===== config.mk =====
export PLATFORM = ihp-sg13g2
export DESIGN_NAME = instr_encode_loader
export DESIGN_NICKNAME = d
export VERILOG_FILES = /design/src/rtl/instr_encode_loader.sv
export SDC_FILE = /design/constraint.sdc
export NUM_CORES = 1
export LEC_CHECK = 0
export BUFFER_PORTS_ARGS = -buffer_cell sg13g2_buf_2
export CORE_ASPECT_RATIO = 1.75
export CORE_MARGIN = 20
export CORE_UTILIZATION = 52
export DETAILED_ROUTE_END_ITERATION = 10
export GPL_TIMING_DRIVEN = 0
export PLACE_DENSITY = 0.75
export SETUP_SLACK_MARGIN = 0.5
export SKIP_CTS_REPAIR_TIMING = 1
export SYNTH_ARGS = -nofsm -noshare
export SYNTH_HDL_FRONTEND = slang
export SYNTH_SLANG_ARGS = --single-unit
export TNS_END_PERCENT = 1

===== constraint.sdc =====
create_clock -name clk_i -period 1.3 [get_ports clk_i]
set_input_delay 0.195 -clock clk_i [delete_from_list [all_inputs] [get_ports clk_i]]
set_output_delay 0.195 -clock clk_i [all_outputs]
set_load 0.005 [all_outputs]

===== src/rtl/instr_encode_loader.sv =====
// MIPS-style instruction encoder feeding a 4-deep word FIFO, drained by a
// write FSM into instruction memory at consecutive word addresses.
module instr_encode_loader (
    input  logic        clk_i,
    input  logic        rst_n,
    input  logic        req_valid_i,
    output logic        req_ready_o,
    input  logic [3:0]  req_op_i,
    input  logic [4:0]  req_rs_i,
    input  logic [4:0]  req_rt_i,
    input  logic [4:0]  req_rd_i,
    input  logic [4:0]  req_shamt_i,
    input  logic [5:0]  req_funct_i,
    input  logic [15:0] req_imm_i,
    input  logic [25:0] req_target_i,
    input  logic        load_start_i,
    input  logic [31:0] start_addr_i,
    output logic        mem_we_o,
    output logic [31:0] mem_addr_o,
    output logic [31:0] mem_wdata_o,
    input  logic        mem_ack_i,
    output logic        busy_o,
    output logic [7:0]  count_o,
    output logic        err_o
);

    typedef enum logic [3:0] {
        OP_RTYPE = 4'd0,
        OP_ADDI  = 4'd1,
        OP_SLTIU = 4'd2,
        OP_BEQ   = 4'd3,
        OP_LUI   = 4'd4,
        OP_ORI   = 4'd5,
        OP_BNE   = 4'd6,
        OP_LW    = 4'd7,
        OP_SW    = 4'd8,
        OP_BLEZ  = 4'd9,
        OP_BGTZ  = 4'd10,
        OP_JRS   = 4'd11,
        OP_J     = 4'd12,
        OP_JAL   = 4'd13
    } op_e;

    typedef enum logic {
        ST_IDLE  = 1'b0,
        ST_WRITE = 1'b1
    } state_e;

    localparam logic [5:0] OPC_SPECIAL = 6'b000000;
    localparam logic [5:0] OPC_ADDI    = 6'b001000;
    localparam logic [5:0] OPC_SLTIU   = 6'b001011;
    localparam logic [5:0] OPC_BEQ     = 6'b000100;
    localparam logic [5:0] OPC_LUI     = 6'b001111;
    localparam logic [5:0] OPC_ORI     = 6'b001101;
    localparam logic [5:0] OPC_BNE     = 6'b000101;
    localparam logic [5:0] OPC_LW      = 6'b100011;
    localparam logic [5:0] OPC_SW      = 6'b101011;
    localparam logic [5:0] OPC_BLEZ    = 6'b000110;
    localparam logic [5:0] OPC_BGTZ    = 6'b000111;
    localparam logic [5:0] OPC_J       = 6'b000010;
    localparam logic [5:0] OPC_JAL     = 6'b000011;
    localparam logic [5:0] FUNCT_JR    = 6'b001000;

    state_e      r_state;
    state_e      w_state_next;
    logic [31:0] r_fifo [4];
    logic [1:0]  r_wr_ptr;
    logic [1:0]  r_rd_ptr;
    logic [2:0]  r_cnt;
    logic [31:0] r_addr;
    logic [7:0]  r_count;
    logic        r_err;

    logic [31:0] w_word;
    logic        w_illegal;
    logic        w_accept;
    logic        w_push;
    logic        w_pop;
    logic        w_load;
    logic [2:0]  w_cnt_next;

    always_comb begin
        w_word    = '0;
        w_illegal = 1'b0;
        case (req_op_i)
            OP_RTYPE: w_word = {OPC_SPECIAL, req_rs_i, req_rt_i, req_rd_i, req_shamt_i, req_funct_i};
            OP_ADDI:  w_word = {OPC_ADDI,  req_rs_i, req_rt_i, req_imm_i};
            OP_SLTIU: w_word = {OPC_SLTIU, req_rs_i, req_rt_i, req_imm_i};
            OP_BEQ:   w_word = {OPC_BEQ,   req_rs_i, req_rt_i, req_imm_i};
            OP_LUI:   w_word = {OPC_LUI,   5'd0,     req_rt_i, req_imm_i};
            OP_ORI:   w_word = {OPC_ORI,   req_rs_i, req_rt_i, req_imm_i};
            OP_BNE:   w_word = {OPC_BNE,   req_rs_i, req_rt_i, req_imm_i};
            OP_LW:    w_word = {OPC_LW,    req_rs_i, req_rt_i, req_imm_i};
            OP_SW:    w_word = {OPC_SW,    req_rs_i, req_rt_i, req_imm_i};
            OP_BLEZ:  w_word = {OPC_BLEZ,  req_rs_i, 5'd0,     req_imm_i};
            OP_BGTZ:  w_word = {OPC_BGTZ,  req_rs_i, 5'd0,     req_imm_i};
            OP_JRS:   w_word = {OPC_SPECIAL, req_rs_i, 15'd0, FUNCT_JR};
            OP_J:     w_word = {OPC_J,     req_target_i};
            OP_JAL:   w_word = {OPC_JAL,   req_target_i};
            default:  w_illegal = 1'b1;
        endcase
    end

    // Illegal ops are still handshaken so a bad request never stalls the producer.
    assign req_ready_o = rst_n && (r_cnt != 3'd4);
    assign w_accept    = req_valid_i && req_ready_o;
    assign w_push      = w_accept && !w_illegal;
    assign w_pop       = (r_state == ST_WRITE) && mem_ack_i;
    assign w_load      = load_start_i && (r_state == ST_IDLE) && (r_cnt == 3'd0);
    assign w_cnt_next  = r_cnt + {2'b00, w_push} - {2'b00, w_pop};

    always_comb begin
        w_state_next = r_state;
        mem_we_o     = 1'b0;
        mem_wdata_o  = '0;
        case (r_state)
            ST_IDLE: begin
                if (r_cnt != 3'd0) w_state_next = ST_WRITE;
            end
            ST_WRITE: begin
                mem_we_o    = 1'b1;
                mem_wdata_o = r_fifo[r_rd_ptr];
                if (mem_ack_i && (w_cnt_next == 3'd0)) w_state_next = ST_IDLE;
            end
            default: w_state_next = ST_IDLE;
        endcase
    end

    always_ff @(posedge clk_i) begin
        if (!rst_n) r_state <= ST_IDLE;
        else        r_state <= w_state_next;
    end

    always_ff @(posedge clk_i) begin
        if (!rst_n) begin
            r_wr_ptr <= '0;
            r_rd_ptr <= '0;
            r_cnt    <= '0;
            r_addr   <= '0;
            r_count  <= '0;
            r_err    <= 1'b0;
        end else begin
            r_err <= w_accept && w_illegal;
            r_cnt <= w_cnt_next;
            if (w_push) r_wr_ptr <= r_wr_ptr + 2'd1;
            if (w_pop)  r_rd_ptr <= r_rd_ptr + 2'd1;
            if (w_load) begin
                r_addr  <= start_addr_i;
                r_count <= '0;
            end else if (w_pop) begin
                r_addr <= r_addr + 32'd4;
                if (r_count != 8'hFF) r_count <= r_count + 8'd1;
            end
        end
    end

    // Storage needs no reset: contents are only visible through an occupied slot.
    always_ff @(posedge clk_i) begin
        if (w_push) r_fifo[r_wr_ptr] <= w_word;
    end

    assign mem_addr_o = r_addr;
    assign count_o    = r_count;
    assign err_o      = r_err;
    assign busy_o     = (r_state == ST_WRITE) || (r_cnt != 3'd0);

endmodule


==> flow_summary.toml, run 1 <==
[run_status]
status = "finished with violations"
violations = "fanout limit, setup timing"

[setup_path]
cp_max_fo = 8
reg2reg_depth = 9
endpoint_kind = "output pin"
crit_arrival_ps = 1280
rr_startpoint = "r_state$_SDFF_PN0_"
slowest_stage = "mux4_1"
regToRegEndpoint = "mem_addr_o[18]$_SDFFE_PN0P_"
cp-start-kind = "flop"
cp_num_buf_inv = 4
critPathRequiredTime_ps = 1110
path_class = "flop to output pin"
cpLargestDelayFamily = "buffers and inverters"
cp_slowest_stage_delay_ps = 250
r2r_slack_ps = -100
crit_top_cell = "buf_16"
worstPathCellList = "buf_8, buf_16, buf_16, mux4_1, and2_1, buf_2"

[yosys]
ys_ff_latch = 175
yosys_warnings = 1
synth_cells = 897
synth.top_cell.area_share = 0.479
synthesis.area_um2 = 17900
ys_types = 37
syn_avg_cell_area_um2 = 19.9
yosysSeqAreaShare = 0.479
yosys_most_used_dff = "dfrbpq_1"
netlist_top_cells_area = "dfrbpq_1 48%, mux2_1 13%, mux4_1 6.6%"
synth_top_cell_by_area = "dfrbpq_1"

[power_and_ir_drop]
cellPowerDensity_nw_per_um2 = 820
share_seq_of_total_power = 0.471
clock_power_share = 0.268
p_int_uw = 16100
power.leakage_uw = 0.798
switching_power_uw = 4580
switching_share = 0.222
peakVddDrop_mv = 12.4
pwr-share-comb = 0.262

[timing]
drv_fanout = 1
hold_viol_final = 0
worst_slew_pin_slew_ps = 369
max_freq_mhz = 679
rsz0062_at_grt = "true"
report.final.slew_viol_count = 0
worst_slack_ps = -172
period_share = 1.13
timing.hold.ws_ps = 20.3
fin_skew_ps = 10.6
period_minus_slack_ps = 1470
slew_headroom = 0.853
setup_viol = 151

[floorplan]
core-area_um2 = 33800
rows = 64
pin_count = 185
start_util = 0.529
fp.dieW_um = 180
fp.dieH_um = 285
dieArea_um2 = 51400
n_tap_cell = 0

[finish]
drive_above_1_share = 0.286
final_util = 0.745
final_cells = 1408
final_cell_mix = "200 x buf_2, 175 x tiehi, 143 x dfrbpq_1, 132 x mux2_1, 81 x buf_8"
nNetsFinal = 1504
antenna_cells = 0
area_delta_synth_final_pct = 40.7
final_common_cell = "buf_2"

[global_route]
antenna_found_initial = 0
grt_pass1_vias = 8599
grt_start_max_net_pins = 17
grtUsageTotal = 0.114
grt_pass1_wl_mm = 64.8
grt-ovfl-total = 0

[cts]
cts_buffers = 49
clk_latency_ps = 380
htreeDepth = 5
clock-sinks = 175
cts.clk_slew.worst_paths_ps = 30
clock_path_buffers = 3
cts_root_buffer = "buf_8"
cts_tree = "built"

[drt]
ant_nets = 0
drtIter0Drc = 719
wl_metal2_mm = 26.0
drtPass1Iterations = 5
vias = 8998
viasPerCell = 6.39
metal3WireLength_mm = 19.1
totalWireLength_mm = 48.6
routedWlPerCell_um = 34.5
metal4_wirelength_mm = 3.51
dr.max_layer_used = "Metal5"
remaining_drc_errors = 0

[placed_design]
place_ws_ps = -657
place_inst = 1312
gp_congestion = 0.592
dp_hpwl_mm = 34.8
portBuffers = 178

[flow_run]
drv_cap = 0

[worst_hold_path]
whs_endpoint = "mem_addr_o[2]$_SDFFE_PN0P_"
hp-class = "primary input to flop"
hold_path_depth = 3
min-delay-start = "start_addr_i[2]"
-- per-stage QoR --
step	setup TNS (ps)	area, um^2	power (uW)
after global placement	-26870	20800	13100
after CTS	-81900	22800	18900
after floorplan	-2450	19200	11900
after detailed placement	-84340	21200	13400
after global routing	-14480	25200	21300
final	-5840	25200	20600
-- worst reg2reg max path, stage delays in order (launching register included) --
cell and delay, ps:
dfrbpq_2 190, buf_8 80, buf_16 80, nor4_2 200, buf_2 140, buf_8 90, nand2_2 90, buf_1 110
a221oi_1 220, nor3_2 90
-- synth_stat cells (11+ instances only) --
| library cell | number |
|---|---|
| buf_2 | 22 |
| a21o_1 | 14 |
| and4_1 | 11 |
| nand3_1 | 25 |
| inv_1 | 48 |
| nor2_1 | 39 |
| buf_1 | 56 |
| and3_1 | 13 |
| nand2_1 | 44 |
| nand3b_1 | 42 |
| dfrbpq_1 | 175 |
| nor4_1 | 15 |
| nor3_1 | 31 |
| and2_1 | 36 |
| a21oi_1 | 23 |
| nand4_1 | 15 |
| a221oi_1 | 36 |
| o21ai_1 | 26 |
| mux2_1 | 132 |
| mux4_1 | 31 |
-- kinds of logic (layout without fill, tap and decap cells) --
| kind of cell | after synthesis | count (layout) | synth area share |
|---|---|---|---|
| AND/OR/NAND/NOR | 293 | 293 | 0.162 |
| buffers and inverters | 144 | 481 | 0.0785 |
| AO/OA/AOI/OAI | 109 | 109 | 0.0701 |
| multiplexers | 163 | 163 | 0.200 |
| other | 2 | 176 | 0.000811 |
| flip-flops | 175 | 175 | 0.479 |
| XOR/XNOR | 11 | 11 | 0.00893 |
-- power by group through the flow --
stage	logic [uW]	registers, uW	clock network, uW
after detailed placement	3760	9640	0
after global routing	5690	9800	5770
final	5400	9720	5520
after global placement	3530	9590	0
after floorplan	2450	9460	0
after CTS	3810	9590	5500
-- how the worst max path moves through the flow --
| stage | endpoint | cells past startpoint | slack, ps |
|---|---|---|---|
| 2_1_floorplan | r_fifo[1][0]$_DFFE_PP_ | 9 | -40 |
| 3_3_place_gp | mem_wdata_o[29] | 5 | -230 |
| 3_5_place_dp | mem_wdata_o[15] | 8 | -660 |
| 4_1_cts | mem_wdata_o[15] | 8 | -1050 |
| 5_1_grt | mem_wdata_o[11] | 6 | -270 |
| 6_report | mem_wdata_o[11] | 6 | -170 |
-- metal layers --
layer   GRT usage  vias to the layer above
Metal3      0.158                      441
Metal2      0.305                     4303
Metal1          -                     4248
Metal4     0.0129                        6
Metal5          0                        -
-- sequential cells by signal, summed over array words and instances, names as in the netlist, named ones only --
register / cells
count_o: 8
r_cnt: 3
r_wr_ptr: 2
r_rd_ptr: 2
mem_addr_o: 32
r_state: 1
r_fifo: 124
err_o: 1
-- area by class of cell --
class | count | area, um^2
fill | 1309 | 8630
sequential | 175 | 8630
tie | 176 | 1280
buffer | 96 | 1660
timing repair buffer | 273 | 3730
clock buffer | 49 | 1500
clock inverter | 15 | 81.6
inverter | 48 | 263
multi-input combinational | 576 | 8020
No activity file was read; power rests on OpenSTA's default activity.
==> inputs of run 2 (changes only) <==
--- a/config.mk
+++ b/config.mk
@@ -7,7 +7,6 @@
 export LEC_CHECK = 0
 export BUFFER_PORTS_ARGS = -buffer_cell sg13g2_buf_2
 export CORE_ASPECT_RATIO = 1.75
-export CORE_MARGIN = 20
 export CORE_UTILIZATION = 52
 export DETAILED_ROUTE_END_ITERATION = 10
 export GPL_TIMING_DRIVEN = 0
==> run 2 against run 1 <==
Cell count down 0.43%. The run still ends with fanout limit, setup timing unresolved. Largest power group unchanged. Setup slack worse by 29 ps. Via count down 0.29%. Clock skew down 1.2 ps. Non-clock buffer count down 6. Count of clock-buffer cells in the layout unchanged. Design area down 0.66%. Utilization down 0.49 points. Fmax down 1.9%. Routed wire length down 2.9%. Hold slack about the same. Die area down 4.5%.
==> flow_summary.toml, run 2 (synthesis results as in run 1) <==
[cts]
cts_buffers = 49
htreeDepth = 5
clk_latency_ps = 380
cts_root_buffer = "buf_8"
clock-sinks = 175
cts.clk_slew.worst_paths_ps = 30
cts_tree = "built"
clock_path_buffers = 3

[drt]
drtIter0Drc = 743
wl_metal2_mm = 25.4
metal3WireLength_mm = 18.2
remaining_drc_errors = 0
viasPerCell = 6.40
routedWlPerCell_um = 33.7
ant_nets = 0
drtPass1Iterations = 5
vias = 8972
totalWireLength_mm = 47.2
metal4_wirelength_mm = 3.60

[floorplan]
n_tap_cell = 0
dieArea_um2 = 49100
start_util = 0.529
fp.dieW_um = 175
rows = 64
fp.dieH_um = 280
pin_count = 185
core-area_um2 = 33800

[global_route]
antenna_found_initial = 0
grt_pass1_vias = 8621
grt_start_max_net_pins = 17
grt-ovfl-total = 0
grt_pass1_wl_mm = 63.3
grtUsageTotal = 0.116

[timing]
fin_skew_ps = 9.43
period_share = 1.15
slew_headroom = 0.844
report.final.slew_viol_count = 0
worst_slack_ps = -201
drv_fanout = 1
max_freq_mhz = 666
rsz0062_at_grt = "true"
timing.hold.ws_ps = 20.5
period_minus_slack_ps = 1500
setup_viol = 101
hold_viol_final = 0
worst_slew_pin_slew_ps = 391

[setup_path]
critPathRequiredTime_ps = 1110
crit_end = "mem_wdata_o[9]"
crit_arrival_ps = 1310
cp-start-kind = "flop"
r2r_slack_ps = -100
endpoint_kind = "output pin"
cp_max_fo = 8
rr_startpoint = "r_state$_SDFF_PN0_"
path_class = "flop to output pin"
reg2reg_depth = 10
regToRegEndpoint = "mem_addr_o[13]$_SDFFE_PN0P_"

[flow_run]
drv_cap = 0

[finish]
final_cell_mix = "205 x buf_2, 175 x tiehi, 150 x dfrbpq_1, 132 x mux2_1, 72 x buf_8"
final_util = 0.740
nNetsFinal = 1498
drive_above_1_share = 0.280
multi_input_area_um2 = 7990
largest_reg_flops = 124
antenna_cells = 0
final_common_cell = "buf_2"
fillers = 1400
top_register = "r_fifo"
seq_area_um2 = 8620
area_delta_synth_final_pct = 39.7

[power_and_ir_drop]
peakVddDrop_mv = 30.7
power.leakage_uw = 0.787
power_uw = 20400
cellPowerDensity_nw_per_um2 = 816

[worst_hold_path]
min-delay-start = "start_addr_i[4]"
hp-class = "primary input to flop"

[placed_design]
portBuffers = 178
place_ws_ps = -544
dp_hpwl_mm = 34.1
gp_congestion = 0.562

[run_status]
status = "finished with violations"
violations = "fanout limit, setup timing"
[run 2: metrics by stage]
stage	cell area [um^2]	cells	TNS, ps
4_1_cts	22800	1376	-80010
3_5_place_dp	21200	1312	-80770
3_3_place_gp	20800	1249	-28230
6_report	25000	1402	-5130
2_1_floorplan	19200	1071	-2450
5_1_grt	25000	1402	-11800
[run 2: how the worst min path moves through the flow]
| stage | to | slack, ps | depth (start not counted) |
|---|---|---|---|
| 6_report | mem_addr_o[4]$_SDFFE_PN0P_ | 20 | 3 |
| 5_1_grt | mem_addr_o[4]$_SDFFE_PN0P_ | 9 | 3 |
| 4_1_cts | mem_addr_o[14]$_SDFFE_PN0P_ | -40 | 3 |
| 3_5_place_dp | mem_addr_o[1]$_SDFFE_PN0P_ | 300 | 2 |
| 3_3_place_gp | mem_addr_o[1]$_SDFFE_PN0P_ | 290 | 2 |
| 2_1_floorplan | mem_addr_o[0]$_SDFFE_PN0P_ | 290 | 2 |
[run 2: layout make-up]
class / instances / share of cell area
Tie cell: 176 / 0.0511
Timing Repair Buffer: 267 / 0.144
Clock buffer: 49 / 0.0602
Clock inverter: 15 / 0.00327
Buffer: 96 / 0.0668
Sequential cell: 175 / 0.345
Multi-Input combinational cell: 576 / 0.320
Inverter: 48 / 0.0105
[run 2: critical path, stage by stage, from the launching register on]
cell      delay (ps)
dfrbpq_1         200
buf_8            100
buf_8             90
buf_16            90
mux4_1           280
and2_1           100
buf_2             80
[run 2: layer usage]
layer,track usage,share of wire,up-vias
Metal2,0.319,0.54,4273
Metal1,-,-,4262
Metal5,0,0,-
Metal3,0.160,0.39,437
Metal4,0.00586,0.076,0
[run 2: power by group]
part	switching, uW	internal [uW]
logic	2080	3120
registers	611	9100
clock network	1800	3690
==> inputs of run 3 (changes only) <==
--- a/config.mk
+++ b/config.mk
@@ -6,11 +6,13 @@
 export NUM_CORES = 1
 export LEC_CHECK = 0
 export BUFFER_PORTS_ARGS = -buffer_cell sg13g2_buf_2
+export CELL_PAD_IN_SITES_DETAIL_PLACEMENT = 1
+export CELL_PAD_IN_SITES_GLOBAL_PLACEMENT = 1
 export CORE_ASPECT_RATIO = 1.75
-export CORE_UTILIZATION = 52
+export CORE_UTILIZATION = 47
 export DETAILED_ROUTE_END_ITERATION = 10
 export GPL_TIMING_DRIVEN = 0
-export PLACE_DENSITY = 0.75
+export PLACE_DENSITY = 0.79
 export SETUP_SLACK_MARGIN = 0.5
 export SKIP_CTS_REPAIR_TIMING = 1
 export SYNTH_ARGS = -nofsm -noshare
==> constraint.sdc (replaced) <==
create_clock -name clk_i -period 1.58 [get_ports clk_i]
set_input_delay 0.237 -clock clk_i [delete_from_list [all_inputs] [get_ports clk_i]]
set_output_delay 0.237 -clock clk_i [all_outputs]
set_load 0.005 [all_outputs]
==> run 3 against run 2 <==
The flow finishes with violations (fanout limit). Total power fell by 20%. Combinational power decreased by 25%. Register-to-register slack gained 160 ps. Design area is 4.4% lower. Critical path depth up 3. Setup slack better by 250 ps. Count of clock-buffer cells in the layout did not move. Sequential power fell by 19%. Clock skew about the same. Critical endpoint is now r_fifo[1][2]$_DFFE_PP_. Largest cell class unchanged.
==> flow_summary.toml, run 3 (synthesis results as in run 1) <==
[run_status]
status = "finished with violations"
violations = "fanout limit"

[floorplan]
pin_count = 185
core-area_um2 = 37200
n_tap_cell = 0
fp.dieH_um = 293
dieArea_um2 = 53500
fp.dieW_um = 182
start_util = 0.481
rows = 67

[setup_path]
endpoint_kind = "flop"
path_class = "primary input to flop"
cp-start-kind = "primary input"
rr_startpoint = "r_cnt[1]$_SDFF_PN0_"
regToRegEndpoint = "r_fifo[3][27]$_DFFE_PP_"
critPathRequiredTime_ps = 1830
startpoint = "req_op_i[2]"
reg2reg_depth = 9
crit_end = "r_fifo[1][2]$_DFFE_PP_"
crit_arrival_ps = 1790
r2r_slack_ps = 60
cp_max_fo = 8

[timing]
slew_headroom = 0.799
worst_slack_ps = 45.1
hold_viol_final = 0
report.final.slew_viol_count = 0
fin_skew_ps = 9.84
drv_fanout = 1
rsz0062_at_grt = "true"
fin_tns_setup_ps = 0
worst_slew_pin_slew_ps = 504
setup_viol = 0
period_share = 0.971
max_freq_mhz = 652
period_minus_slack_ps = 1530

[power_and_ir_drop]
p_int_uw = 12700
share_seq_of_total_power = 0.484
power.leakage_uw = 0.878
switching_share = 0.222
switching_power_uw = 3640
peakVddDrop_mv = 12.7
power_uw = 16400
pwr-share-comb = 0.238
clock_power_share = 0.278
cellPowerDensity_nw_per_um2 = 684

[placed_design]
gp_congestion = 0.537
place_inst = 1312
portBuffers = 178
dp_hpwl_mm = 38.3
place_ws_ps = -578

[drt]
totalWireLength_mm = 50.0
ant_nets = 0
metal4_wirelength_mm = 2.90
metal3WireLength_mm = 18.3
viasPerCell = 6.24
drtPass1Iterations = 5
wl_metal2_mm = 28.7
drtIter0Drc = 618
routedWlPerCell_um = 35.7
remaining_drc_errors = 0
vias = 8721

[flow_run]
drv_cap = 0

[global_route]
grt-ovfl-total = 0
grt_pass1_vias = 8834
grt_start_max_net_pins = 17
grtUsageTotal = 0.121
grt_pass1_wl_mm = 70.6
antenna_found_initial = 0

[cts]
cts_root_buffer = "buf_8"
clock-sinks = 175
cts_buffers = 49
clock_path_buffers = 3
htreeDepth = 5
clk_latency_ps = 380
cts.clk_slew.worst_paths_ps = 30
cts_tree = "built"

[finish]
final_cells = 1398
seq_area_um2 = 8570
top_register = "r_fifo"
area_delta_synth_final_pct = 33.6
drive_above_1_share = 0.242
final_common_cell = "buf_2"
antenna_cells = 0
nNetsFinal = 1494
fillers = 2309
multi_input_area_um2 = 7930
largest_reg_flops = 124
final_cell_mix = "207 x buf_2, 175 x tiehi, 174 x dfrbpq_1, 132 x mux2_1, 84 x buf_1"

[worst_hold_path]
hp-class = "primary input to flop"
min-delay-start = "start_addr_i[14]"
hold_path_depth = 3
[run 3: power groups by stage]
stage          clock [uW]  sequential [uW]  combinational, uW
6_report             4550             7910               3900
5_1_grt              4790             7990               4170
4_1_cts              4560             7900               3190
3_5_place_dp            0             7940               3160
3_3_place_gp            0             7900               2940
2_1_floorplan           0             7790               2010
[run 3: final cells by class]
cell class	count	area share
Tie cell	176	0.0534
Multi-Input combinational cell	576	0.332
Sequential cell	175	0.359
Clock buffer	49	0.0629
Timing Repair Buffer	263	0.117
Clock inverter	15	0.00342
Buffer	96	0.0619
Inverter	48	0.0110
[run 3: routing by layer]
layer,up-vias,part of all wire,global-route usage
Metal5,-,0.00036,0
Metal4,2,0.058,0.00907
Metal3,299,0.37,0.157
Metal2,4168,0.58,0.342
Metal1,4252,-,-
[run 3: worst max-delay path, cell delays in order]
cell	delay, ps
buf_2	90
buf_2	90
buf_1	160
nor2_1	200
buf_2	160
buf_1	190
a221oi_1	130
nand3b_1	320
mux2_1	210
[run 3: how the worst min path moves through the flow]
| stage | endpoint | slack, ps |
|---|---|---|
| after floorplan | mem_addr_o[0]$_SDFFE_PN0P_ | 290 |
| after global placement | mem_addr_o[1]$_SDFFE_PN0P_ | 290 |
| after detailed placement | mem_addr_o[1]$_SDFFE_PN0P_ | 300 |
| after CTS | mem_addr_o[14]$_SDFFE_PN0P_ | -10 |
| after global routing | mem_addr_o[14]$_SDFFE_PN0P_ | 8 |
| final | mem_addr_o[14]$_SDFFE_PN0P_ | 20 |
[run 3: stage by stage]
step           hold WS [ps]  utilization  instance area [um^2]
6_report               21.6        0.643                 23900
2_1_floorplan           285            -                 19200
5_1_grt                7.60        0.643                 23900
3_3_place_gp            286        0.558                 20800
4_1_cts               -12.6        0.613                 22800
3_5_place_dp            295        0.571                 21200
